**src/rtl/link_arb_pkg.sv**
```systemverilog
// Shared types and default constants for the round-robin link arbiter.
package link_arb_pkg;

    localparam int NUM_REQ     = 4;
    localparam int DW          = 4;
    localparam int BURST_MAX   = 4;
    localparam int TIMEOUT_CYC = 16;

    typedef enum logic [1:0] {
        IDLE    = 2'd0,
        XFER    = 2'd1,
        RELEASE = 2'd2
    } arb_state_e;

    function automatic int idx_width(input int n);
        return (n > 1) ? $clog2(n) : 1;
    endfunction

endpackage

```
**src/rtl/link_arb_if.sv**
```systemverilog
// Requester/receiver bundle of the link arbiter; slave is the arbiter side.
interface link_arb_if #(
    parameter int NUM_REQ = link_arb_pkg::NUM_REQ,
    parameter int DW      = link_arb_pkg::DW
);
    logic [NUM_REQ-1:0]    req_valid_i;
    logic [NUM_REQ*DW-1:0] req_data_i;
    logic [NUM_REQ-1:0]    req_last_i;
    logic [NUM_REQ-1:0]    req_ready_o;
    logic                  valid_o;
    logic [DW-1:0]         data_o;
    logic                  busy_o;
    logic                  ready_i;
    logic [NUM_REQ-1:0]    grant_o;
    logic                  timeout_o;

    modport slave (
        input  req_valid_i, req_data_i, req_last_i, ready_i,
        output req_ready_o, valid_o, data_o, busy_o, grant_o, timeout_o
    );

    modport master (
        output req_valid_i, req_data_i, req_last_i, ready_i,
        input  req_ready_o, valid_o, data_o, busy_o, grant_o, timeout_o
    );
endinterface

```
**src/rtl/link_arb_rr_picker.sv**
```systemverilog
// Combinational round-robin picker: first requester strictly after last_i, wrapping.
module rr_picker #(
    parameter int N    = 4,
    parameter int IDXW = 2
) (
    input  logic [N-1:0]    req_i,
    input  logic [IDXW-1:0] last_i,
    output logic [N-1:0]    win_o,
    output logic            any_o
);
    logic            found;
    logic [IDXW-1:0] idx;

    always_comb begin
        win_o = '0;
        found = 1'b0;
        idx   = '0;
        for (int off = 1; off <= N; off++) begin
            idx = IDXW'((int'(last_i) + off) % N);
            if (!found && req_i[idx]) begin
                win_o[idx] = 1'b1;
                found      = 1'b1;
            end
        end
    end

    assign any_o = |req_i;

endmodule

```
**src/rtl/link_arbiter.sv**
```systemverilog
// Round-robin burst arbiter sharing one rx link among NUM_REQ requesters.
// Define ARB_TIMEOUT_EN to force release of a grant stalled for TIMEOUT_CYC cycles.
module link_arbiter #(
    parameter int NUM_REQ     = link_arb_pkg::NUM_REQ,
    parameter int DW          = link_arb_pkg::DW,
    parameter int BURST_MAX   = link_arb_pkg::BURST_MAX,
    parameter int TIMEOUT_CYC = link_arb_pkg::TIMEOUT_CYC
) (
    input  logic       clk,
    input  logic       rst_n,
    link_arb_if.slave  bus
);
    import link_arb_pkg::*;

    localparam int IDXW = idx_width(NUM_REQ);

    arb_state_e          state_q, state_d;
    logic [NUM_REQ-1:0]  grant_q, grant_d;
    logic [IDXW-1:0]     gidx_q, gidx_d;
    logic [IDXW-1:0]     last_q, last_d;
    logic [3:0]          cnt_q, cnt_d, cnt_inc;

    logic [NUM_REQ-1:0]  pick_oh;
    logic                pick_any;
    logic [IDXW-1:0]     pick_idx;

    logic [DW-1:0]       data_arr [NUM_REQ];
    logic                valid_w, busy_w, timeout_w, beat, stall_hit;
    logic [DW-1:0]       data_w;
    logic [NUM_REQ-1:0]  ready_w;

    generate
        for (genvar gi = 0; gi < NUM_REQ; gi++) begin : g_slice
            assign data_arr[gi] = bus.req_data_i[gi*DW +: DW];
        end
    endgenerate

    rr_picker #(.N(NUM_REQ), .IDXW(IDXW)) u_picker (
        .req_i  (bus.req_valid_i),
        .last_i (last_q),
        .win_o  (pick_oh),
        .any_o  (pick_any)
    );

    always_comb begin
        pick_idx = '0;
        for (int i = 0; i < NUM_REQ; i++) begin
            if (pick_oh[i]) pick_idx = IDXW'(i);
        end
    end

    assign cnt_inc = cnt_q + 4'd1;

    always_ff @(posedge clk or negedge rst_n) begin
        if (!rst_n) begin
            state_q <= IDLE;
            grant_q <= '0;
            gidx_q  <= '0;
            last_q  <= IDXW'(NUM_REQ - 1);
            cnt_q   <= '0;
        end else begin
            state_q <= state_d;
            grant_q <= grant_d;
            gidx_q  <= gidx_d;
            last_q  <= last_d;
            cnt_q   <= cnt_d;
        end
    end

    always_comb begin
        state_d = state_q;
        grant_d = grant_q;
        gidx_d  = gidx_q;
        last_d  = last_q;
        cnt_d   = cnt_q;
        case (state_q)
            IDLE: begin
                if (pick_any) begin
                    state_d = XFER;
                    grant_d = pick_oh;
                    gidx_d  = pick_idx;
                    cnt_d   = '0;
                end
            end
            XFER: begin
                if (beat) cnt_d = cnt_inc;
                // A burst ends on its marked last beat, on the BURST_MAX-th beat, or on stall timeout.
                if ((beat && (bus.req_last_i[gidx_q] || cnt_inc == 4'(BURST_MAX))) || stall_hit) begin
                    state_d = RELEASE;
                    grant_d = '0;
                    last_d  = gidx_q;
                    cnt_d   = '0;
                end
            end
            RELEASE: begin
                state_d = IDLE;
                cnt_d   = '0;
            end
            default: begin
                state_d = IDLE;
                grant_d = '0;
                cnt_d   = '0;
            end
        endcase
    end

    always_comb begin
        valid_w = 1'b0;
        data_w  = '0;
        ready_w = '0;
        busy_w  = 1'b1;
        if (state_q == XFER) begin
            valid_w          = bus.req_valid_i[gidx_q];
            data_w           = data_arr[gidx_q];
            ready_w[gidx_q]  = bus.ready_i;
            busy_w           = 1'b0;
        end
    end

    assign beat = valid_w & bus.ready_i;

`ifdef ARB_TIMEOUT_EN
    logic [7:0] stall_q, stall_d;
    logic       timeout_q;

    always_comb begin
        stall_d   = '0;
        stall_hit = 1'b0;
        if (state_q == XFER && !beat) begin
            stall_d   = stall_q + 8'd1;
            stall_hit = (stall_d == 8'(TIMEOUT_CYC));
        end
    end

    // The pulse lands in the RELEASE cycle that the timeout caused.
    always_ff @(posedge clk or negedge rst_n) begin
        if (!rst_n) begin
            stall_q   <= '0;
            timeout_q <= 1'b0;
        end else begin
            stall_q   <= stall_d;
            timeout_q <= stall_hit;
        end
    end

    assign timeout_w = timeout_q;
`else
    assign stall_hit = 1'b0;
    assign timeout_w = 1'b0;
`endif

    assign bus.valid_o     = valid_w;
    assign bus.data_o      = data_w;
    assign bus.req_ready_o = ready_w;
    assign bus.busy_o      = busy_w;
    assign bus.grant_o     = grant_q;
    assign bus.timeout_o   = timeout_w;

    assert property (@(posedge clk) disable iff (!rst_n)
        $onehot0(grant_q) && ((ready_w & ~grant_q) == '0)
        && (BURST_MAX >= 1) && (BURST_MAX <= 15)
        && (TIMEOUT_CYC >= 2) && (TIMEOUT_CYC <= 255));

endmodule

```
**src/flat_wrapper.sv**
```systemverilog
// flat-port wrapper written by rule: the top's interface ports become plain ports
module link_arbiter_flat import link_arb_pkg::*;
#(
    parameter int NUM_REQ     = link_arb_pkg::NUM_REQ,
    parameter int DW          = link_arb_pkg::DW,
    parameter int BURST_MAX   = link_arb_pkg::BURST_MAX,
    parameter int TIMEOUT_CYC = link_arb_pkg::TIMEOUT_CYC
)
  (clk, rst_n, bus_req_valid_i, bus_req_data_i, bus_req_last_i, bus_ready_i, bus_req_ready_o, bus_valid_o, bus_data_o, bus_busy_o, bus_grant_o, bus_timeout_o);
  link_arb_if #(.NUM_REQ(NUM_REQ), .DW(DW)) bus_i ();
  input  logic clk;
  input  logic rst_n;
  input wire logic [$bits(bus_i.req_valid_i)-1:0] bus_req_valid_i;
  input wire logic [$bits(bus_i.req_data_i)-1:0] bus_req_data_i;
  input wire logic [$bits(bus_i.req_last_i)-1:0] bus_req_last_i;
  input wire logic [$bits(bus_i.ready_i)-1:0] bus_ready_i;
  output wire logic [$bits(bus_i.req_ready_o)-1:0] bus_req_ready_o;
  output wire logic [$bits(bus_i.valid_o)-1:0] bus_valid_o;
  output wire logic [$bits(bus_i.data_o)-1:0] bus_data_o;
  output wire logic [$bits(bus_i.busy_o)-1:0] bus_busy_o;
  output wire logic [$bits(bus_i.grant_o)-1:0] bus_grant_o;
  output wire logic [$bits(bus_i.timeout_o)-1:0] bus_timeout_o;
  assign bus_i.req_valid_i = bus_req_valid_i;
  assign bus_i.req_data_i = bus_req_data_i;
  assign bus_i.req_last_i = bus_req_last_i;
  assign bus_i.ready_i = bus_ready_i;
  assign bus_req_ready_o = bus_i.req_ready_o;
  assign bus_valid_o = bus_i.valid_o;
  assign bus_data_o = bus_i.data_o;
  assign bus_busy_o = bus_i.busy_o;
  assign bus_grant_o = bus_i.grant_o;
  assign bus_timeout_o = bus_i.timeout_o;
  link_arbiter #(.NUM_REQ(NUM_REQ), .DW(DW), .BURST_MAX(BURST_MAX), .TIMEOUT_CYC(TIMEOUT_CYC)) u_core (.clk(clk), .rst_n(rst_n), .bus(bus_i));
endmodule
```
**config.mk**
```make
export PLATFORM = ihp-sg13g2
export DESIGN_NAME = link_arbiter_flat
export DESIGN_NICKNAME = d
export VERILOG_FILES = /design/src/rtl/link_arb_pkg.sv /design/src/rtl/link_arb_if.sv /design/src/rtl/link_arb_rr_picker.sv /design/src/rtl/link_arbiter.sv /design/src/flat_wrapper.sv
export SDC_FILE = /design/constraint.sdc
export NUM_CORES = 1
export LEC_CHECK = 0
export ABC_AREA = 1
export BUFFER_PORTS_ARGS = -buffer_cell sg13g2_buf_4
export CORE_MARGIN = 30
export CORE_UTILIZATION = 47
export DETAILED_ROUTE_END_ITERATION = 10
export GPL_ROUTABILITY_DRIVEN = 1
export PLACE_DENSITY = 0.77
export SLEW_MARGIN = 20
export SYNTH_ARGS = -nofsm -noshare
export SYNTH_HDL_FRONTEND = slang
export SYNTH_SLANG_ARGS = --single-unit
```
**constraint.sdc**
```tcl
create_clock -name clk -period 1.02 [get_ports clk]
set_input_delay 0.204 -clock clk [delete_from_list [all_inputs] [get_ports clk]]
set_output_delay 0.204 -clock clk [all_outputs]
set_load 0.01 [all_outputs]
```
**ihp-sg13g2_excerpts/config.mk**
```make
# Excerpt of ihp-sg13g2/config.mk
# A value set with ?= is a default, which the design's own settings replace.
export DONT_USE_CELLS += \
sg13g2_lgcp_1 \
sg13g2_sighold \
sg13g2_slgcp_1 \
sg13g2_dfrbp_2
export MIN_ROUTING_LAYER    ?= Metal2
export MAX_ROUTING_LAYER    ?= Metal5
```
**ihp-sg13g2_excerpts/tech.lef**
```lef
# Excerpt of ihp-sg13g2/lef/sg13g2_tech.lef
LAYER Metal1
  TYPE ROUTING ;
  DIRECTION HORIZONTAL ;
  PITCH 0.42 ;
  WIDTH 0.16 ;
END Metal1
LAYER Metal2
  TYPE ROUTING ;
  DIRECTION VERTICAL ;
  PITCH 0.48 ;
  WIDTH 0.20 ;
END Metal2
LAYER Metal3
  TYPE ROUTING ;
  DIRECTION HORIZONTAL ;
  PITCH 0.42 ;
  WIDTH 0.20 ;
END Metal3
LAYER Metal4
  TYPE ROUTING ;
  DIRECTION VERTICAL ;
  PITCH 0.48 ;
  WIDTH 0.20 ;
END Metal4
LAYER Metal5
  TYPE ROUTING ;
  DIRECTION HORIZONTAL ;
  PITCH 0.42 ;
  WIDTH 0.20 ;
END Metal5
# Excerpt of ihp-sg13g2/lef/sg13g2_stdcell.lef
SITE CoreSite
  CLASS CORE ;
  SIZE 0.48 BY 3.78 ;
END CoreSite
```
**ihp-sg13g2_excerpts/setRC.tcl**
```tcl
# Excerpt of ihp-sg13g2/setRC.tcl
# Resistance in kohm and capacitance in pF, per um of wire. Final timing uses extracted values instead.
set_layer_rc -layer Metal2 -resistance 2.53519E-03 -capacitance 1.69121E-04
set_layer_rc -layer Metal3 -resistance 1.54329E-03 -capacitance 1.82832E-04
set_layer_rc -layer Metal4 -resistance 6.31424E-04 -capacitance 1.66454E-04
set_layer_rc -layer Metal5 -resistance 6.84051E-04 -capacitance 8.57431E-05
set_wire_rc -signal -resistance 2.07259E-03 -capacitance 1.73072E-04
set_wire_rc -clock -resistance 2.48603E-03 -capacitance 1.44812E-04
```
**ihp-sg13g2_excerpts/cells.lib**
```liberty
/* Excerpt of the cell library that the flow read, with its values unchanged. Cells: for some kinds
   of gate, the type with the most instances after synthesis (run 1). Some cells of the worst setup
   path after layout (run 1) are included. Some of that path's arcs have their delay table, with
   only the index points near the path's slews and loads. Further tables are examples, with their
   first few index points only. Everything else is left out. */
/* ihp-sg13g2/lib/sg13g2_stdcell_typ_1p20V_25C.lib */
library (sg13g2_stdcell_typ_1p20V_25C) {
  delay_model : table_lookup;
  capacitive_load_unit (1,pf);
  leakage_power_unit : "1pW";
  time_unit : "1ns";
  voltage_unit : "1V";
  nom_temperature : 25;
  nom_voltage : 1.2;
  operating_conditions (sg13g2_stdcell_typ_1p20V_25C) {
    process : 1;
    temperature : 25;
    voltage : 1.2;
  }
  power_lut_template (POWER_7x7ds1) {
    variable_1 : input_transition_time;
    variable_2 : total_output_net_capacitance;
  }
  lu_table_template (TIMING_DELAY_7x7ds1) {
    variable_1 : input_net_transition;
    variable_2 : total_output_net_capacitance;
  }
  power_lut_template (passive_POWER_7x1ds1) {
    variable_1 : input_transition_time;
  }
  cell (sg13g2_a22oi_1) {
    area : 10.8486;
    cell_leakage_power : 138.865;
    pin (Y) {
      direction : "output";
      function : "!((A1*A2)+(B1*B2))";
      max_capacitance : 0.3;
    }
    pin (A1) {
      direction : "input";
      capacitance : 0.00310361;
    }
    pin (A2) {
      direction : "input";
      capacitance : 0.00309569;
    }
    pin (B1) {
      direction : "input";
      capacitance : 0.00303787;
    }
    pin (B2) {
      direction : "input";
      capacitance : 0.00301539;
    }
  }
  cell (sg13g2_buf_8) {
    area : 23.5872;
    pin (X) {
      direction : "output";
      function : "A";
      max_capacitance : 2.4;
      timing () {
        related_pin : "A";
        timing_sense : positive_unate;
        timing_type : combinational;
        cell_rise (TIMING_DELAY_7x7ds1) {
          index_1 ("0.0186, 0.0966");
          index_2 ("0.001, 0.1872");
          values ( \
            "0.0558704, 0.128711", \
            "0.0936785, 0.167695" \
          );
        }
      }
    }
    pin (A) {
      direction : "input";
      capacitance : 0.00856578;
    }
  }
  cell (sg13g2_dfrbpq_1) {
    area : 48.9888;
    cell_leakage_power : 510.516;
    pin (Q) {
      direction : "output";
      function : "IQ";
      max_capacitance : 0.3;
    }
    pin (CLK) {
      direction : "input";
      capacitance : 0.00276968;
      internal_power () {
        rise_power (passive_POWER_7x1ds1) {
          index_1 ("0.0186, 0.0966, 0.174");
          values ( \
            "0.0110468, 0.0106605, 0.0106869" \
          );
        }
      }
    }
    pin (D) {
      direction : "input";
      capacitance : 0.00141962;
    }
    pin (RESET_B) {
      direction : "input";
      capacitance : 0.00508666;
    }
    ff (IQ,IQN) {
      clear : "RESET_B'";
      clocked_on : "CLK";
      next_state : "D";
    }
  }
  cell (sg13g2_dfrbpq_2) {
    area : 50.8032;
    pin (Q) {
      direction : "output";
      function : "IQ";
      max_capacitance : 0.6;
      timing () {
        related_pin : "CLK";
        timing_sense : non_unate;
        timing_type : rising_edge;
        cell_rise (TIMING_DELAY_7x7ds1) {
          index_1 ("0.0186, 0.0966");
          index_2 ("0.001, 0.0468");
          values ( \
            "0.167479, 0.239245", \
            "0.205028, 0.276785" \
          );
        }
      }
    }
    pin (CLK) {
      direction : "input";
      capacitance : 0.00277906;
    }
    pin (D) {
      direction : "input";
      capacitance : 0.00142328;
    }
    pin (RESET_B) {
      direction : "input";
      capacitance : 0.00513072;
    }
    ff (IQ,IQN) {
      clear : "RESET_B'";
      clocked_on : "CLK";
      next_state : "D";
    }
  }
  cell (sg13g2_inv_1) {
    area : 5.4432;
    cell_leakage_power : 63.0032;
    pin (Y) {
      direction : "output";
      function : "!(A)";
      max_capacitance : 0.3;
    }
    pin (A) {
      direction : "input";
      capacitance : 0.00286745;
    }
  }
  cell (sg13g2_inv_4) {
    area : 10.8864;
    pin (Y) {
      direction : "output";
      function : "!(A)";
      max_capacitance : 1.2;
      timing () {
        related_pin : "A";
        timing_sense : negative_unate;
        timing_type : combinational;
        cell_fall (TIMING_DELAY_7x7ds1) {
          index_1 ("0.0186, 0.0966");
          index_2 ("0.001, 0.0936");
          values ( \
            "0.0162646, 0.0721143", \
            "0.0319803, 0.117677" \
          );
        }
      }
    }
    pin (A) {
      direction : "input";
      capacitance : 0.0112211;
    }
  }
  cell (sg13g2_nand2_1) {
    area : 7.2576;
    cell_leakage_power : 81.2456;
    pin (Y) {
      direction : "output";
      function : "!(A*B)";
      max_capacitance : 0.3;
      internal_power () {
        related_pin : "B";
        rise_power (POWER_7x7ds1) {
          index_1 ("0.0186, 0.0966, 0.174");
          index_2 ("0.001, 0.0234, 0.039");
          values ( \
            "0.00191815, 0.00206323, 0.00203896", \
            "0.00176814, 0.00192937, 0.00193448", \
            "0.00188254, 0.00186873, 0.00190522" \
          );
        }
      }
    }
    pin (A) {
      direction : "input";
      capacitance : 0.00288593;
    }
    pin (B) {
      direction : "input";
      capacitance : 0.00297812;
    }
  }
  cell (sg13g2_nand2_2) {
    area : 10.8864;
    pin (Y) {
      direction : "output";
      function : "!(A*B)";
      max_capacitance : 0.6;
      timing () {
        related_pin : "A";
        timing_sense : negative_unate;
        timing_type : combinational;
        cell_fall (TIMING_DELAY_7x7ds1) {
          index_1 ("0.0186, 0.0966");
          index_2 ("0.001, 0.0468");
          values ( \
            "0.027759, 0.128487", \
            "0.0486642, 0.169885" \
          );
        }
      }
    }
    pin (A) {
      direction : "input";
      capacitance : 0.00559162;
    }
    pin (B) {
      direction : "input";
      capacitance : 0.00571313;
    }
  }
  cell (sg13g2_nor2_1) {
    area : 7.2576;
    cell_leakage_power : 82.9235;
    pin (Y) {
      direction : "output";
      function : "!(A+B)";
      max_capacitance : 0.3;
    }
    pin (A) {
      direction : "input";
      capacitance : 0.00304068;
    }
    pin (B) {
      direction : "input";
      capacitance : 0.00291906;
    }
  }
  cell (sg13g2_nor2b_2) {
    area : 12.7008;
    pin (Y) {
      direction : "output";
      function : "!(A+!B_N)";
      max_capacitance : 0.6;
      timing () {
        related_pin : "A";
        timing_sense : negative_unate;
        timing_type : combinational;
        cell_rise (TIMING_DELAY_7x7ds1) {
          index_1 ("0.0186, 0.0966");
          index_2 ("0.001, 0.0468");
          values ( \
            "0.0307219, 0.166918", \
            "0.0513053, 0.202243" \
          );
        }
      }
    }
    pin (A) {
      direction : "input";
      capacitance : 0.00567165;
    }
    pin (B_N) {
      direction : "input";
      capacitance : 0.00268047;
    }
  }
  cell (sg13g2_o21ai_1) {
    area : 9.072;
    pin (Y) {
      direction : "output";
      function : "!((A1+A2)*B1)";
      max_capacitance : 0.3;
      timing () {
        related_pin : "A2";
        timing_sense : negative_unate;
        timing_type : combinational;
        cell_rise (TIMING_DELAY_7x7ds1) {
          index_1 ("0.0186, 0.0966, 0.174");
          index_2 ("0.001, 0.0234, 0.039");
          values ( \
            "0.0584838, 0.216364, 0.323736", \
            "0.0878974, 0.251992, 0.359716", \
            "0.108542, 0.286795, 0.394957" \
          );
        }
      }
    }
    pin (A1) {
      direction : "input";
      capacitance : 0.00337155;
    }
    pin (A2) {
      direction : "input";
      capacitance : 0.0033406;
    }
    pin (B1) {
      direction : "input";
      capacitance : 0.00320963;
    }
  }
}
```
Word level (Yosys, flattened, before mapping)

Cells that the tools add are included.

Input port bits: 27
Register bits after elaboration: 14

Muxes and demuxes: 49
Reductions and logical operators: 20
$add $sub $neg: 5
$lt $le $gt $ge: 11
Bitwise logic cells: 7
Equal/unequal tests: 6

Operators by type and width:

| kind                                                               | count |
|---|---|
| 2-to-1 mux 4 bit                                                   | 13 |
| 2-to-1 mux 1 bit                                                   | 17 |
| < comparator 2 x 3 -> 1 bit (second input constant)                | 5 |
| binary-select mux 1 bit (select 2 bit)                             | 6 |
| OR 4 bit                                                           | 3 |
| case mux 4 bit (3 select lines)                                    | 1 |
| demux 1 bit (select 2 bit)                                         | 5 |
| greater-or-equal comparator 2 x 1 -> 1 bit (second input constant) | 5 |
| logical AND 1 bit                                                  | 9 |
| binary-select mux 4 bit (select 2 bit)                             | 1 |
| 2-to-1 mux 2 bit                                                   | 4 |
| case mux 4 bit (2 select lines)                                    | 1 |
| AND reduction 2 bit                                                | 4 |
| adder 2 x 1 -> 2 bit (second input constant)                       | 2 |
| adder 2 bit (second input constant)                                | 2 |
| adder 4 x 1 -> 4 bit (second input constant)                       | 1 |
| AND 4 bit                                                          | 1 |
| == test 4 x 3 -> 1 bit (second input constant)                     | 1 |
| != test 2 x 1 -> 1 bit (second input constant)                     | 2 |
| case mux 2 bit (2 select lines)                                    | 1 |
| OR reduction 4 bit                                                 | 1 |
| greater-or-equal comparator 3 bit (second input constant)          | 1 |
| logical NOT 1 bit                                                  | 3 |
| != test 3 x 1 -> 1 bit (second input constant)                     | 1 |
| other kinds (8)                                                    | 8 |

Longest topological paths before layout

Gate-level depths: netlist (run 1).

Word-level depth: 16
Depth in mapped cells: 12

By module

From an unflattened synthesis (run 1), not the netlist that was laid out.

Cells, all modules: 205
Area, all modules: 2302.2 um^2

Modules (own cells, without submodules):

| module       | cells each | area each (um^2) | seq. area each (um^2) | instances |
|---|---|---|---|---|
| link_arbiter | 128        | 1654.4           | 685.8                 | 1 |
| rr_picker    | 77         | 647.7            | 0.0                   | 1 |

Least setup slack after synthesis (run 1)

OpenSTA, ideal clock, no wires.

Kind: register to register
From: register u_core.gidx_q[0]
To: register u_core.cnt_q[0]
Setup slack: -43 ps
Arrival: 942 ps
Period minus slack after synthesis: 1063 ps
Cell stages (with the launch flop): 12
Path buffers: 0
Data required time: 900 ps
Cells stage by stage: dfrbpq_1 -> inv_2 -> nor2_2 -> inv_2 -> nor2b_2 -> nor2_2 -> and2_1 -> nor2_2 -> o21ai_1 -> nor2_2 -> nor2_1 -> nor2_1

Cells in the longest elaborated chain, start to end: 7
Elaborated cells on any way between the ends: 12
Those cells by class: 1 x eq/ne; 7 x mux; 1 x bitwise; 3 x reduce/logical

Ends and longest elaborated chain:

| item                                                                   | line                | RTL |
|---|---|---|
| start: declaration                                                     | link_arbiter.sv:19  | `logic [IDXW-1:0] gidx_q, gidx_d;` |
| start signal: assignment                                               | link_arbiter.sv:64  | `gidx_q <= gidx_d;` |
| binary-select mux 1 bit (select 2 bit)                                 | link_arbiter.sv:113 | `valid_w = bus.req_valid_i[gidx_q];` |
| 2-to-1 mux 1 bit (implied by the code)                                 | link_arbiter.sv:113 |  |
| 2-to-1 mux 1 bit                                                       | link_arbiter.sv:112 | `if (state_q == XFER) begin` |
| AND 1 bit                                                              | link_arbiter.sv:120 | `assign beat = valid_w & bus.ready_i;` |
| logical AND 1 bit                                                      | link_arbiter.sv:88  | `if ((beat && (bus.req_last_i[gidx_q] \|\| cnt_inc == 4'(BURST_MAX))) \|\| stall_hit) begin` |
| 2-to-1 mux 4 bit or != test 3 x 1 -> 1 bit (tied branches)             | -                   |  |
| case mux 4 bit (2 select lines) or AND reduction 2 bit (tied branches) | -                   |  |
| end signal: assignment                                                 | link_arbiter.sv:66  | `cnt_q <= cnt_d;` |
| end: declaration                                                       | link_arbiter.sv:21  | `logic [3:0] cnt_q, cnt_d, cnt_inc;` |

Parallel ways exist; a longest one is shown, timed or not. The select of a mux whose other input is x is not followed.
A chain may end at the register's enable or synchronous reset.

Final worst setup path (run 1)

From: register u_core.gidx_q[0]
To: register u_core.last_q[0]

Cells in the longest elaborated chain, start to end: 6
Elaborated cells on any way between the ends: 9
Those cells by class: 5 x mux; 1 x bitwise; 3 x reduce/logical

Ends and longest elaborated chain:

| item                                   | line                | RTL |
|---|---|---|
| binary-select mux 1 bit (select 2 bit) | link_arbiter.sv:113 |  |
| 2-to-1 mux 1 bit (implied by the code) | link_arbiter.sv:113 |  |
| 2-to-1 mux 1 bit                       | link_arbiter.sv:112 |  |
| AND 1 bit                              | link_arbiter.sv:120 |  |
| logical AND 1 bit                      | link_arbiter.sv:88  |  |
| AND reduction 2 bit (no line)          | -                   |  |
| end signal: assignment                 | link_arbiter.sv:59  | `last_q <= IDXW'(NUM_REQ - 1);` |
| end signal: assignment                 | link_arbiter.sv:65  | `last_q <= last_d;` |
| end: declaration                       | link_arbiter.sv:20  | `logic [IDXW-1:0] last_q, last_d;` |

Parallel ways exist; a longest one is shown, timed or not. The select of a mux whose other input is x is not followed.

Use of the excerpt's cells after synthesis (run 1)

Instances and area:

| cell type        | count | area (um^2) |
|---|---|---|
| nand2_1          | 52    | 377.4 |
| nor2_1           | 15    | 108.9 |
| dfrbpq_1         | 14    | 685.8 |
| a22oi_1          | 11    | 119.3 |
| inv_1            | 9     | 49.0 |
| nand2_2          | 7     | 76.2 |
| o21ai_1          | 5     | 45.4 |
| nor2b_2          | 3     | 38.1 |
| buf_8            | 1     | 23.6 |
| other types (13) | 50    | 479.0 |
| total            | 167   | 2002.7 |

Worst setup path after layout (run 1), arc by arc

Extracted parasitics: loads include the wires, and delays are computed at the effective capacitance, not at the whole load.

Kind: register to register
Launch clock arrival: 0.1713 ns

Arcs:

| cell type | pins     | edge in and out | wire delay to the input (ns) | slew at the input (ns) | output load (pF) | cell delay (ns) | output arrival (ns) |
|---|---|---|---|---|---|---|---|
| dfrbpq_2  | CLK -> Q | rise -> rise    | 0.0000                       | 0.0781                 | 0.0260           | 0.2350          | 0.4063 |
| buf_8     | A -> X   | rise -> rise    | 0.0006                       | 0.0643                 | 0.0210           | 0.0858          | 0.4927 |
| inv_4     | A -> Y   | rise -> fall    | 0.0003                       | 0.0256                 | 0.0080           | 0.0221          | 0.5151 |
| nor2_2    | B -> Y   | fall -> rise    | 0.0001                       | 0.0135                 | 0.0116           | 0.0615          | 0.5767 |
| inv_2     | A -> Y   | rise -> fall    | 0.0001                       | 0.0636                 | 0.0095           | 0.0402          | 0.6171 |
| nor2b_2   | A -> Y   | fall -> rise    | 0.0000                       | 0.0274                 | 0.0088           | 0.0565          | 0.6737 |
| nor2_2    | B -> Y   | rise -> fall    | 0.0001                       | 0.0535                 | 0.0049           | 0.0347          | 0.7084 |
| and2_1    | A -> X   | fall -> fall    | 0.0000                       | 0.0290                 | 0.0095           | 0.0821          | 0.7906 |
| buf_1     | A -> X   | fall -> fall    | 0.0001                       | 0.0398                 | 0.0061           | 0.0742          | 0.8649 |
| nor2_2    | B -> Y   | fall -> rise    | 0.0000                       | 0.0287                 | 0.0124           | 0.0692          | 0.9341 |
| nand2_2   | A -> Y   | rise -> fall    | 0.0001                       | 0.0675                 | 0.0212           | 0.0908          | 1.0250 |
| buf_1     | A -> X   | fall -> fall    | 0.0002                       | 0.0793                 | 0.0094           | 0.0993          | 1.1245 |
| buf_8     | A -> X   | fall -> fall    | 0.0001                       | 0.0392                 | 0.0221           | 0.0803          | 1.2048 |
| o21ai_1   | A2 -> Y  | fall -> rise    | 0.0002                       | 0.0242                 | 0.0062           | 0.0974          | 1.3025 |

Arrival: 1.3026 ns
Data required time: 1.0631 ns
Setup slack: -0.2395 ns

==> metrics.md, run 1 <==
| Metric | Value |
|---|---|
| CP endpoint kind | `flip-flop` |
| Yosys cell types | `22` |
| Worst r2r path cells | `13` |
| VDD IR max | `11.0 mV` |
| Well Taps | `0` |
| DR DRC count | `0` |
| Worst-skew pair later-pin latency | `0.17 ns` |
| First-pass GRT wire length | `9.82 mm` |
| Routed wire length | `6.73 mm` |
| Leak | `85.8 nW` |
| Starting Density | `0.481` |
| Fin cells | `271` |
| Routability cong. | `0.617` |
| Failing checks | `negative setup slack` |
| Max-fanout violation count | `0` |
| # diodes | `0` |
| WS Path Type | `reg2reg` |
| Placed instance count | `246` |
| Sum of routed wire segments on Metal2 | `3.07 mm` |
| Critical path peak fanout | `5` |
| Post-DP HPWL | `5.19 mm` |
| Initial antenna violation count | `0` |
| Clock period minus worst slack | `1.26 ns` |
| Reg-to-reg endpoint | `u_core.last_q[0]$_DFFE_PN1P_` |
| R2R Path Start | `u_core.gidx_q[0]$_DFFE_PN0P_` |
| Number of fill cells in the layout | `165` |
| Minimum hold slack | `0.248 ns` |
| Final Max Tran Viols | `0` |
| Top-area cell type share of the netlist area | `0.342` |
| Area leader, netlist | `dfrbpq_1` |
| Fmax | `0.794 GHz` |
| Fin. Hold Viols | `0` |
| Vias in the first global route | `1480` |
| FF+latch count, synth | `14` |
| PD cells | `1290 nW/um^2` |
| Syn_area_per_cell | `12.0 um^2` |
| Syn Std Cell Area | `2000 um^2` |
| Clk pin slew, worst setup/hold paths | `0.08 ns` |
| Syn-to-layout area delta | `66.8%` |
| Largest net degree at the start of global routing | `9` |
| Worst Tran Pin Value | `0.202 ns` |
| Metal4 wire len | `509 um` |
| ANT nets after route | `0` |
| Core area | `4160 um^2` |
| Max clock buf depth | `2` |
| Hold Crit Class | `in2async` |
| CTS Buf Count | `3` |
| Fin Clk Skew | `0.00275 ns` |
| CP arrival | `1.30 ns` |
| Syn_nets | `194` |
| Die Wd | `125 um` |
| Crit start category | `flip-flop` |
| RSZ-0062 raised after global routing | `yes` |
| CTS Hold Bufs | `0` |
| Synth area leaders | `dfrbpq_1 (34%), nand2_1 (19%), nand3_1 (7.7%), a22oi_1 (6.0%), nor2_1 (5.4%)` |
| GRT Overall Usage | `0.0554` |
| Area of the multi-input gates | `1300 um^2` |
| Vias per cell | `5.69` |
| Vias post-DR | `1543` |
| Fraction of layout instances using a drive strength above 1 | `0.432` |
| Per-cell routed wire length | `24.8 um` |
| Die area | `15700 um^2` |
| Sequential Area | `697 um^2` |
| Yosys warning total | `1` |
| H-Tree Depth | `1` |
| Metal3 WL | `3.15 mm` |
| Status | `complete, but fails checks` |
| Port Buffers | `40` |
| Clock sink count | `14` |
| Required @ worst endpoint | `1.06 ns` |
| DR pass1 iterations | `4` |
| Detailed Route Iter0 Violations | `136` |
| IO Count | `42` |
| CTS Root Cell | `buf_2` |
| Final setup fails | `23` |
| TritonCTS clock tree | `built` |
| Worst slew margin | `0.920` |
| Total global routing overflow | `0` |
| Final Net Count | `299` |
| Final worst path period share | `1.23` |
| Placement Rows | `17` |
| Worst setup margin | `-0.240 ns` |
| Sequential-to-total area share from yosys stat | `0.342` |
| R2R Setup Slk | `-0.24 ns` |
| Post-Syn Instances | `167` |
| Max cap viols | `0` |
| Die Y | `125 um` |
## synthesized netlist by cell type
library cell  instances
nand2_1              52
nand3_1              17
nor2_1               15
dfrbpq_1             14
a22oi_1              11
inv_1                 9
nor2_2                9
a21oi_1               7
nand2_2               7
o21ai_1               5
inv_2                 4
nor2b_1               3
nor2b_2               3
xnor2_1               3
and2_1                1
buf_1                 1
buf_8                 1
nand2b_1              1
nand4_1               1
nor3_1                1
nor4_1                1
tielo                 1
## cells by family after synthesis
kind of cell	Yosys count	share of synthesized area
simple gates	111	0.464
compound gates	23	0.114
buf+inv	15	0.0544
flops	14	0.342
xor+xnor	3	0.0217
other cells	1	0.00362
## final cells by class
| cell class | count | area share |
|---|---|---|
| sequential | 14 | 0.209 |
| timing repair buffer | 102 | 0.363 |
| clock buffer | 4 | 0.0103 |
| tie | 1 | 0.00217 |
| inverter | 13 | 0.0255 |
| multi-input combinational | 137 | 0.390 |
## cell usage in the layout, fill, tap and decap left out, types with 2 or more instances in the layout
master / synthesis / routed
a21oi_1: 7 / 5
a21oi_2: 0 / 2
a22oi_1: 11 / 11
buf_1: 1 / 46
buf_2: 0 / 12
buf_4: 0 / 36
buf_8: 1 / 12
dfrbpq_1: 14 / 8
dfrbpq_2: 0 / 6
inv_1: 9 / 7
inv_2: 4 / 5
nand2_1: 52 / 36
nand2_2: 7 / 23
nand3_1: 17 / 17
nor2_1: 15 / 10
nor2_2: 9 / 14
nor2b_2: 3 / 5
o21ai_1: 5 / 5
xnor2_1: 3 / 3
## stage by stage
step                utilization  TNS (ns)  area, um^2  worst slack, ns  total power, mW
global route              0.802     -5.72        3340           -0.334             4.56
global placement          0.692    -0.344        2880          -0.0502             3.24
floorplan                     -   -0.0573        2010          -0.0200             2.40
detailed placement        0.692    -0.961        2880           -0.141             3.36
CTS                       0.759     -2.90        3160           -0.181             3.90
finish                    0.802     -3.72        3340           -0.240             4.31
## worst max-delay path: stages, from the launching register on
cell and delay [ns]:
dfrbpq_2 0.24, buf_8 0.09, inv_4 0.02, nor2_2 0.06, inv_2 0.04, nor2b_2 0.06, nor2_2 0.03, and2_1 0.08
buf_1 0.07, nor2_2 0.07, nand2_2 0.09, buf_1 0.10, buf_8 0.08, o21ai_1 0.10
## routing by layer
| metal | global-route usage | part of all wire |
|---|---|---|
| Metal4 | 0 | 0.076 |
| Metal5 | 0 | 0 |
| Metal3 | 0.0962 | 0.47 |
| Metal2 | 0.129 | 0.46 |
## state kept, by name, summed over array words and instances, names as in the netlist
name                count
u_core.bus.grant_o      4
u_core.state_q          2
u_core.last_q           2
u_core.gidx_q           2
u_core.cnt_q            4
## worst max-delay path by stage
stage                                  from                           endpoint  slack, ns
6_report       u_core.gidx_q[0]$_DFFE_PN0P_       u_core.last_q[0]$_DFFE_PN1P_      -0.24
5_1_grt        u_core.gidx_q[0]$_DFFE_PN0P_       u_core.last_q[0]$_DFFE_PN1P_      -0.33
4_1_cts        u_core.gidx_q[0]$_DFFE_PN0P_                      bus_data_o[1]      -0.18
3_5_place_dp   u_core.last_q[0]$_DFFE_PN1P_       u_core.gidx_q[1]$_DFFE_PN0P_      -0.14
3_3_place_gp   u_core.last_q[0]$_DFFE_PN1P_  u_core.bus.grant_o[2]$_DFFE_PN0P_      -0.05
2_1_floorplan  u_core.gidx_q[0]$_DFFE_PN0P_        u_core.cnt_q[0]$_DFFE_PN0P_      -0.02
## where the power goes
group	switching (mW)	internal, mW	total [mW]
logic	1.49	1.43	2.91
clock network	0.111	0.0702	0.181
registers	0.135	1.08	1.21
## what timing repair did
item,CTS,global route
pin swaps,14,16
gates resized for setup,30,19
setup buffers,14,9
endpoints found under the setup margin,21,23
Note: power is estimated with default switching activity, not from simulation.
==> run 2: changes to the inputs <==
--- a/config.mk
+++ b/config.mk
@@ -8,10 +8,10 @@
 export ABC_AREA = 1
 export BUFFER_PORTS_ARGS = -buffer_cell sg13g2_buf_4
 export CORE_MARGIN = 30
-export CORE_UTILIZATION = 47
+export CORE_UTILIZATION = 52
 export DETAILED_ROUTE_END_ITERATION = 10
 export GPL_ROUTABILITY_DRIVEN = 1
-export PLACE_DENSITY = 0.77
+export PLACE_DENSITY = 0.81
 export SLEW_MARGIN = 20
 export SYNTH_ARGS = -nofsm -noshare
 export SYNTH_HDL_FRONTEND = slang
==> constraint.sdc (replaced) <==
create_clock -name clk -period 1.3 [get_ports clk]
set_input_delay 0.26 -clock clk [delete_from_list [all_inputs] [get_ports clk]]
set_output_delay 0.26 -clock clk [all_outputs]
set_load 0.01 [all_outputs]
==> metrics.md, run 2 (same netlist as run 1, synthesis figures left out) <==
| Metric | Value |
|---|---|
| WS Path Type | `reg2out` |
| CTS Root Cell | `buf_2` |
| # diodes | `0 (unchanged)` |
| Commonest cells after routing, fill and taps aside | `nand2_1 (51), buf_4 (40), nand3_1 (17)` |
| Worst slew margin | `0.877 (-0.0426)` |
| Routed wire length | `5.36 mm (-20%)` |
| Critical path peak fanout | `6 (+1)` |
| Leak | `79.6 nW (-7.2%)` |
| Vias in the first global route | `1293 (-13%)` |
| CP arrival | `0.96 ns (-0.34 ns)` |
| Routability cong. | `0.596 (-3.4%)` |
| VDD IR max | `6.12 mV (-44%)` |
| CTS Buf Count | `3 (unchanged)` |
| Clock period minus worst slack | `1.22 ns` |
| Clk pin slew, worst setup/hold paths | `0.08 ns (about the same)` |
| Initial antenna violation count | `0 (unchanged)` |
| Post-DP HPWL | `4.64 mm (-11%)` |
| Crit start category | `flip-flop` |
| Port Buffers | `40 (unchanged)` |
| DR DRC count | `0 (unchanged)` |
| IO Count | `42 (unchanged)` |
| Final Net Count | `247 (-17%)` |
| DR pass1 iterations | `4 (unchanged)` |
| Die Y | `122 um (-2.6%)` |
| Die Wd | `122 um (-2.6%)` |
| Starting Density | `0.539 (+0.0580)` |
| R2R Path Start | `u_core.last_q[0]$_DFFE_PN1P_` |
| Fmax | `0.820 GHz` |
| Detailed Route Iter0 Violations | `59 (-57%)` |
| Clock sink count | `14 (unchanged)` |
| Fin util | `0.723 (-0.0795)` |
| TritonCTS clock tree | `built` |
| R2R Setup Slk | `0.13 ns (+0.37 ns)` |
| Vias per cell | `5.78 (+1.6%)` |
| CP endpoint kind | `primary output` |
| CTS Hold Bufs | `0 (unchanged)` |
| Worst Tran Pin Value | `0.309 ns (+0.107 ns)` |
| Max cap viols | `0 (unchanged)` |
| H-Tree Depth | `1 (unchanged)` |
| Core area | `3720 um^2 (-11%)` |
| Total global routing overflow | `0 (unchanged)` |
| ANT nets after route | `0 (unchanged)` |
| Fin Clk Skew | `0.00174 ns (-0.00101 ns)` |
| Final worst path period share | `0.938` |
| Reg-to-reg endpoint | `u_core.gidx_q[1]$_DFFE_PN0P_` |
| PD cells | `962 nW/um^2 (-25%)` |
| Syn-to-layout area delta | `34.1%` |
| Commonest non-fill, non-tap cell in the layout | `nand2_1` |
| Per-cell routed wire length | `24.6 um (-0.95%)` |
| Status | `finished, final reports clean` |
| Well Taps | `0 (unchanged)` |
| Placement Rows | `16 (-1)` |
| Final setup fails | `0 (-100%)` |
| Max clock buf depth | `2 (unchanged)` |
| Max-fanout violation count | `0 (unchanged)` |
| First-pass GRT wire length | `8.19 mm (-17%)` |
| Total chip power | `2.58 mW (-40%)` |
| GRT Overall Usage | `0.0506 (-0.00475)` |
| Largest net degree at the start of global routing | `9 (unchanged)` |
| Worst r2r path cells | `10 (-3)` |
| Post-Route Setup TNS | `0 ns (+3.72 ns)` |
| Vias post-DR | `1261 (-18%)` |
| Fin. Hold Viols | `0 (unchanged)` |
| Final Max Tran Viols | `0 (unchanged)` |
| Required @ worst endpoint | `1.04 ns (-0.02 ns)` |
| RSZ-0062 raised after global routing | `no` |
| Hold Crit Class | `in2async` |
| Fraction of layout instances using a drive strength above 1 | `0.344 (-0.0877)` |
| Die area | `14900 um^2 (-5.1%)` |
| Worst-skew pair later-pin latency | `0.17 ns (about the same)` |
[run 2: stage by stage]
stage	std cells	setup WS (ns)	hold slack, ns	instance area [um^2]
after floorplan	167	0.237	0.282	2000
after global placement	211	0.0847	0.282	2600
after detailed placement	211	0.0528	0.288	2600
after CTS	214	0.0259	0.281	2630
after global routing	218	0.0188	0.277	2690
final	218	0.0809	0.284	2690
[run 2: area by class of cell]
cell class / instances / area (um^2)
Multi-Input combinational cell: 137 / 1200
Fill cell: 201 / 1030
Sequential cell: 14 / 693
Timing Repair Buffer: 50 / 673
Inverter: 13 / 79.8
Clock buffer: 3 / 27.2
Tie cell: 1 / 7.26
[run 2: repair_timing]
item                                   CTS  global route
pin swaps                                0             3
setup buffers                            0             4
endpoints found under the hold margin    0             0
gates cloned                             0             0
resized for setup                        1             5
setup endpoints to repair                2            15
[run 2: critical path, cell delays in order, from the launching register on]
cell and delay (ns):
dfrbpq_2 0.25, inv_2 0.04, nor2_2 0.09, buf_2 0.12
a22oi_1 0.08, a21oi_1 0.09, buf_4 0.12
[run 2: report_power, final]
| group | switching, mW | total (mW) | internal (mW) |
|---|---|---|---|
| Combinational | 0.855 | 1.49 | 0.636 |
| Sequential | 0.121 | 0.964 | 0.843 |
| Clock | 0.0815 | 0.128 | 0.0465 |
[run 2: worst max-delay path by stage]
| stage | startpoint | cells past startpoint | end |
|---|---|---|---|
| after floorplan | u_core.gidx_q[0]$_DFFE_PN0P_ | 11 | u_core.cnt_q[0]$_DFFE_PN0P_ |
| after global placement | u_core.gidx_q[0]$_DFFE_PN0P_ | 12 | u_core.bus.grant_o[0]$_DFFE_PN0P_ |
| after detailed placement | u_core.gidx_q[0]$_DFFE_PN0P_ | 12 | u_core.bus.grant_o[2]$_DFFE_PN0P_ |
| after CTS | u_core.gidx_q[0]$_DFFE_PN0P_ | 8 | bus_valid_o |
| after global routing | u_core.gidx_q[0]$_DFFE_PN0P_ | 8 | bus_valid_o |
| final | u_core.gidx_q[0]$_DFFE_PN0P_ | 6 | bus_data_o[1] |
[run 2: per-layer routing]
metal / global-route usage / wire, um / vias to the layer above
Metal1: - / - / 661
Metal2: 0.101 / 2270 / 575
Metal3: 0.101 / 3000 / 25
Metal4: 0 / 85 / 0
Metal5: 0 / 0 / -
==> run 3: changes to the inputs <==
--- a/config.mk
+++ b/config.mk
@@ -6,12 +6,14 @@
 export NUM_CORES = 1
 export LEC_CHECK = 0
 export ABC_AREA = 1
+export ABC_CLOCK_PERIOD_IN_PS = 1300
 export BUFFER_PORTS_ARGS = -buffer_cell sg13g2_buf_4
 export CORE_MARGIN = 30
 export CORE_UTILIZATION = 52
 export DETAILED_ROUTE_END_ITERATION = 10
 export GPL_ROUTABILITY_DRIVEN = 1
 export PLACE_DENSITY = 0.81
+export SETUP_SLACK_MARGIN = 0.2
 export SLEW_MARGIN = 20
 export SYNTH_ARGS = -nofsm -noshare
 export SYNTH_HDL_FRONTEND = slang
==> metrics.md, run 3 (same netlist as run 1, synthesis figures left out) <==
| Metric | Value |
|---|---|
| Hold Crit Class | `in2async` |
| Placement Rows | `16 (unchanged)` |
| Worst r2r path cells | `11 (+1)` |
| CP endpoint kind | `primary output` |
| CP arrival | `0.98 ns (+0.02 ns)` |
| ANT nets after route | `0 (unchanged)` |
| DR pass1 iterations | `4 (unchanged)` |
| Final Max Tran Viols | `0 (unchanged)` |
| Number of fill cells in the layout | `159 (-21%)` |
| Worst-skew pair later-pin latency | `0.17 ns (about the same)` |
| Largest net degree at the start of global routing | `9 (unchanged)` |
| Final setup fails | `0 (unchanged)` |
| Setup crit end | `bus_valid_o` |
| Clock period minus worst slack | `1.24 ns (+0.0235 ns)` |
| Fraction of layout instances using a drive strength above 1 | `0.426 (+0.0821)` |
| Clk pin slew, worst setup/hold paths | `0.07 ns (about the same)` |
| Clock sink count | `14 (unchanged)` |
| Final worst path period share | `0.956 (+0.0181)` |
| PD cells | `980 nW/um^2 (+1.9%)` |
| Leak | `73.8 nW (-7.4%)` |
| Final Net Count | `266 (+7.7%)` |
| Die Y | `122 um (unchanged)` |
| VDD IR max | `7.99 mV (+31%)` |
| Post-DP HPWL | `4.64 mm (unchanged)` |
| Worst Tran Pin Value | `0.269 ns (-0.0399 ns)` |
| Starting Density | `0.539 (unchanged)` |
| Total global routing overflow | `0 (unchanged)` |
| Sequential Area | `697 um^2 (+0.52%)` |
| CTS Hold Bufs | `0 (unchanged)` |
| R2R Path Start | `u_core.gidx_q[0]$_DFFE_PN0P_` |
| Core area | `3720 um^2 (unchanged)` |
| Routed wire length | `6.05 mm (+13%)` |
| Crit start category | `flip-flop` |
| Fin cells | `237 (+8.7%)` |
| Fin Clk Skew | `0.000184 ns (-0.00156 ns)` |
| RSZ-0062 raised after global routing | `yes` |
| Area of the multi-input gates | `1260 um^2 (+4.7%)` |
| Die area | `14900 um^2 (unchanged)` |
| Vias in the first global route | `1341 (+3.7%)` |
| Max-fanout violation count | `0 (unchanged)` |
| # diodes | `0 (unchanged)` |
| Required @ worst endpoint | `1.04 ns (about the same)` |
| IO Count | `42 (unchanged)` |
| DR DRC count | `0 (unchanged)` |
| R2R Setup Slk | `0.09 ns (-0.04 ns)` |
| Fin. Hold Viols | `0 (unchanged)` |
| Routability cong. | `0.596 (unchanged)` |
| WS Path Type | `reg2out` |
| Syn-to-layout area delta | `48.1%` |
| GRT Overall Usage | `0.0523 (+0.00169)` |
| Placed instance count | `211 (unchanged)` |
| Fmax | `0.805 GHz (-1.9%)` |
| Status | `finished, final reports clean` |
| Commonest cells after routing, fill and taps aside | `nand2_1 (40), buf_4 (38), nand2_2 (19), buf_1 (19), nand3_1 (17)` |
| Detailed Route Iter0 Violations | `89 (+51%)` |
| Well Taps | `0 (unchanged)` |
| Critical Path Source | `u_core.gidx_q[0]$_DFFE_PN0P_` |
| Post-Route Setup TNS | `0 ns (unchanged)` |
| Vias post-DR | `1388 (+10%)` |
| Dpl cell area | `2600 um^2 (unchanged)` |
| Vias per cell | `5.86 (+1.2%)` |
| Max cap viols | `0 (unchanged)` |
| Worst slew margin | `0.893 (+0.0159)` |
| Per-cell routed wire length | `25.5 um (+3.8%)` |
| First-pass GRT wire length | `8.50 mm (+3.7%)` |
| Reg-to-reg endpoint | `u_core.cnt_q[2]$_DFFE_PN0P_` |
| Port Buffers | `40 (unchanged)` |
| Critical path peak fanout | `5 (-1)` |
| TritonCTS clock tree | `built` |
| Initial antenna violation count | `0 (unchanged)` |
| Max clock buf depth | `2 (unchanged)` |
| CTS Buf Count | `3 (unchanged)` |
| Final Instance Area | `2970 um^2 (+10%)` |
| Commonest non-fill, non-tap cell in the layout | `nand2_1` |
| Minimum hold slack | `0.285 ns (+0.00163 ns)` |
| Die Wd | `122 um (unchanged)` |
| H-Tree Depth | `1 (unchanged)` |
| CTS Root Cell | `buf_2` |
-- run 3: cell count changes in the layout (fill, tap and decap cells not counted), moves of 3 or more --
cell,change
nor2_1,-3
buf_8,+5
buf_1,+12
nand2_1,-11
nand2_2,+11
buf_2,+4
nor2_2,+3
-- run 3: layer usage --
layer   vias to the layer above  wire (um)  GRT usage
Metal4                        0        158          0
Metal5                        -          0          0
Metal3                       43       3170      0.103
Metal2                      648       2730      0.106
Metal1                      697          -          -
-- run 3: critical path, cell delays in order, from the launching register on --
cell,delay (ns)
dfrbpq_2,0.25
nand2_1,0.15
nor2b_2,0.10
nor2_2,0.05
and2_2,0.10
nor2_2,0.08
buf_8,0.09
-- run 3: metrics by stage --
stage	total power, mW	utilization	worst slack [ns]
detailed placement	2.37	0.699	0.0528
finish	2.91	0.798	0.0574
CTS	2.61	0.737	0.101
floorplan	1.88	-	0.237
global route	3.09	0.798	-0.0182
global placement	2.31	0.699	0.0847
-- run 3: repair_timing --
action,4_1_cts,5_1_grt
resized for setup,7,29
endpoints found under the setup margin,22,23
endpoints found under the hold margin,0,0
setup buffers,11,12
pin swaps,8,19
-- run 3: worst min-delay path by stage --
stage                                            startpoint                           endpoint  depth (start not counted)
after floorplan                 u_core.cnt_q[1]$_DFFE_PN0P_        u_core.cnt_q[1]$_DFFE_PN0P_                          2
after global placement    u_core.bus.grant_o[1]$_DFFE_PN0P_  u_core.bus.grant_o[1]$_DFFE_PN0P_                          2
after detailed placement  u_core.bus.grant_o[3]$_DFFE_PN0P_  u_core.bus.grant_o[3]$_DFFE_PN0P_                          2
after CTS                                             rst_n        u_core.cnt_q[3]$_DFFE_PN0P_                          1
after global routing                                  rst_n        u_core.cnt_q[0]$_DFFE_PN0P_                          1
final                                                 rst_n        u_core.cnt_q[3]$_DFFE_PN0P_                          1
-- run 3: report_power, final --
group / internal, mW / switching (mW)
registers: 0.848 / 0.126
logic: 0.827 / 0.980
clock network: 0.0465 / 0.0804
total: 1.72 / 1.19
-- run 3: layout make-up --
type / count / area share
clock buffers: 3 / 0.00917
tie cells: 1 / 0.00245
multi-input cells: 137 / 0.425
flip-flops and latches: 14 / 0.235
inverters: 13 / 0.0300
repair buffers: 69 / 0.298
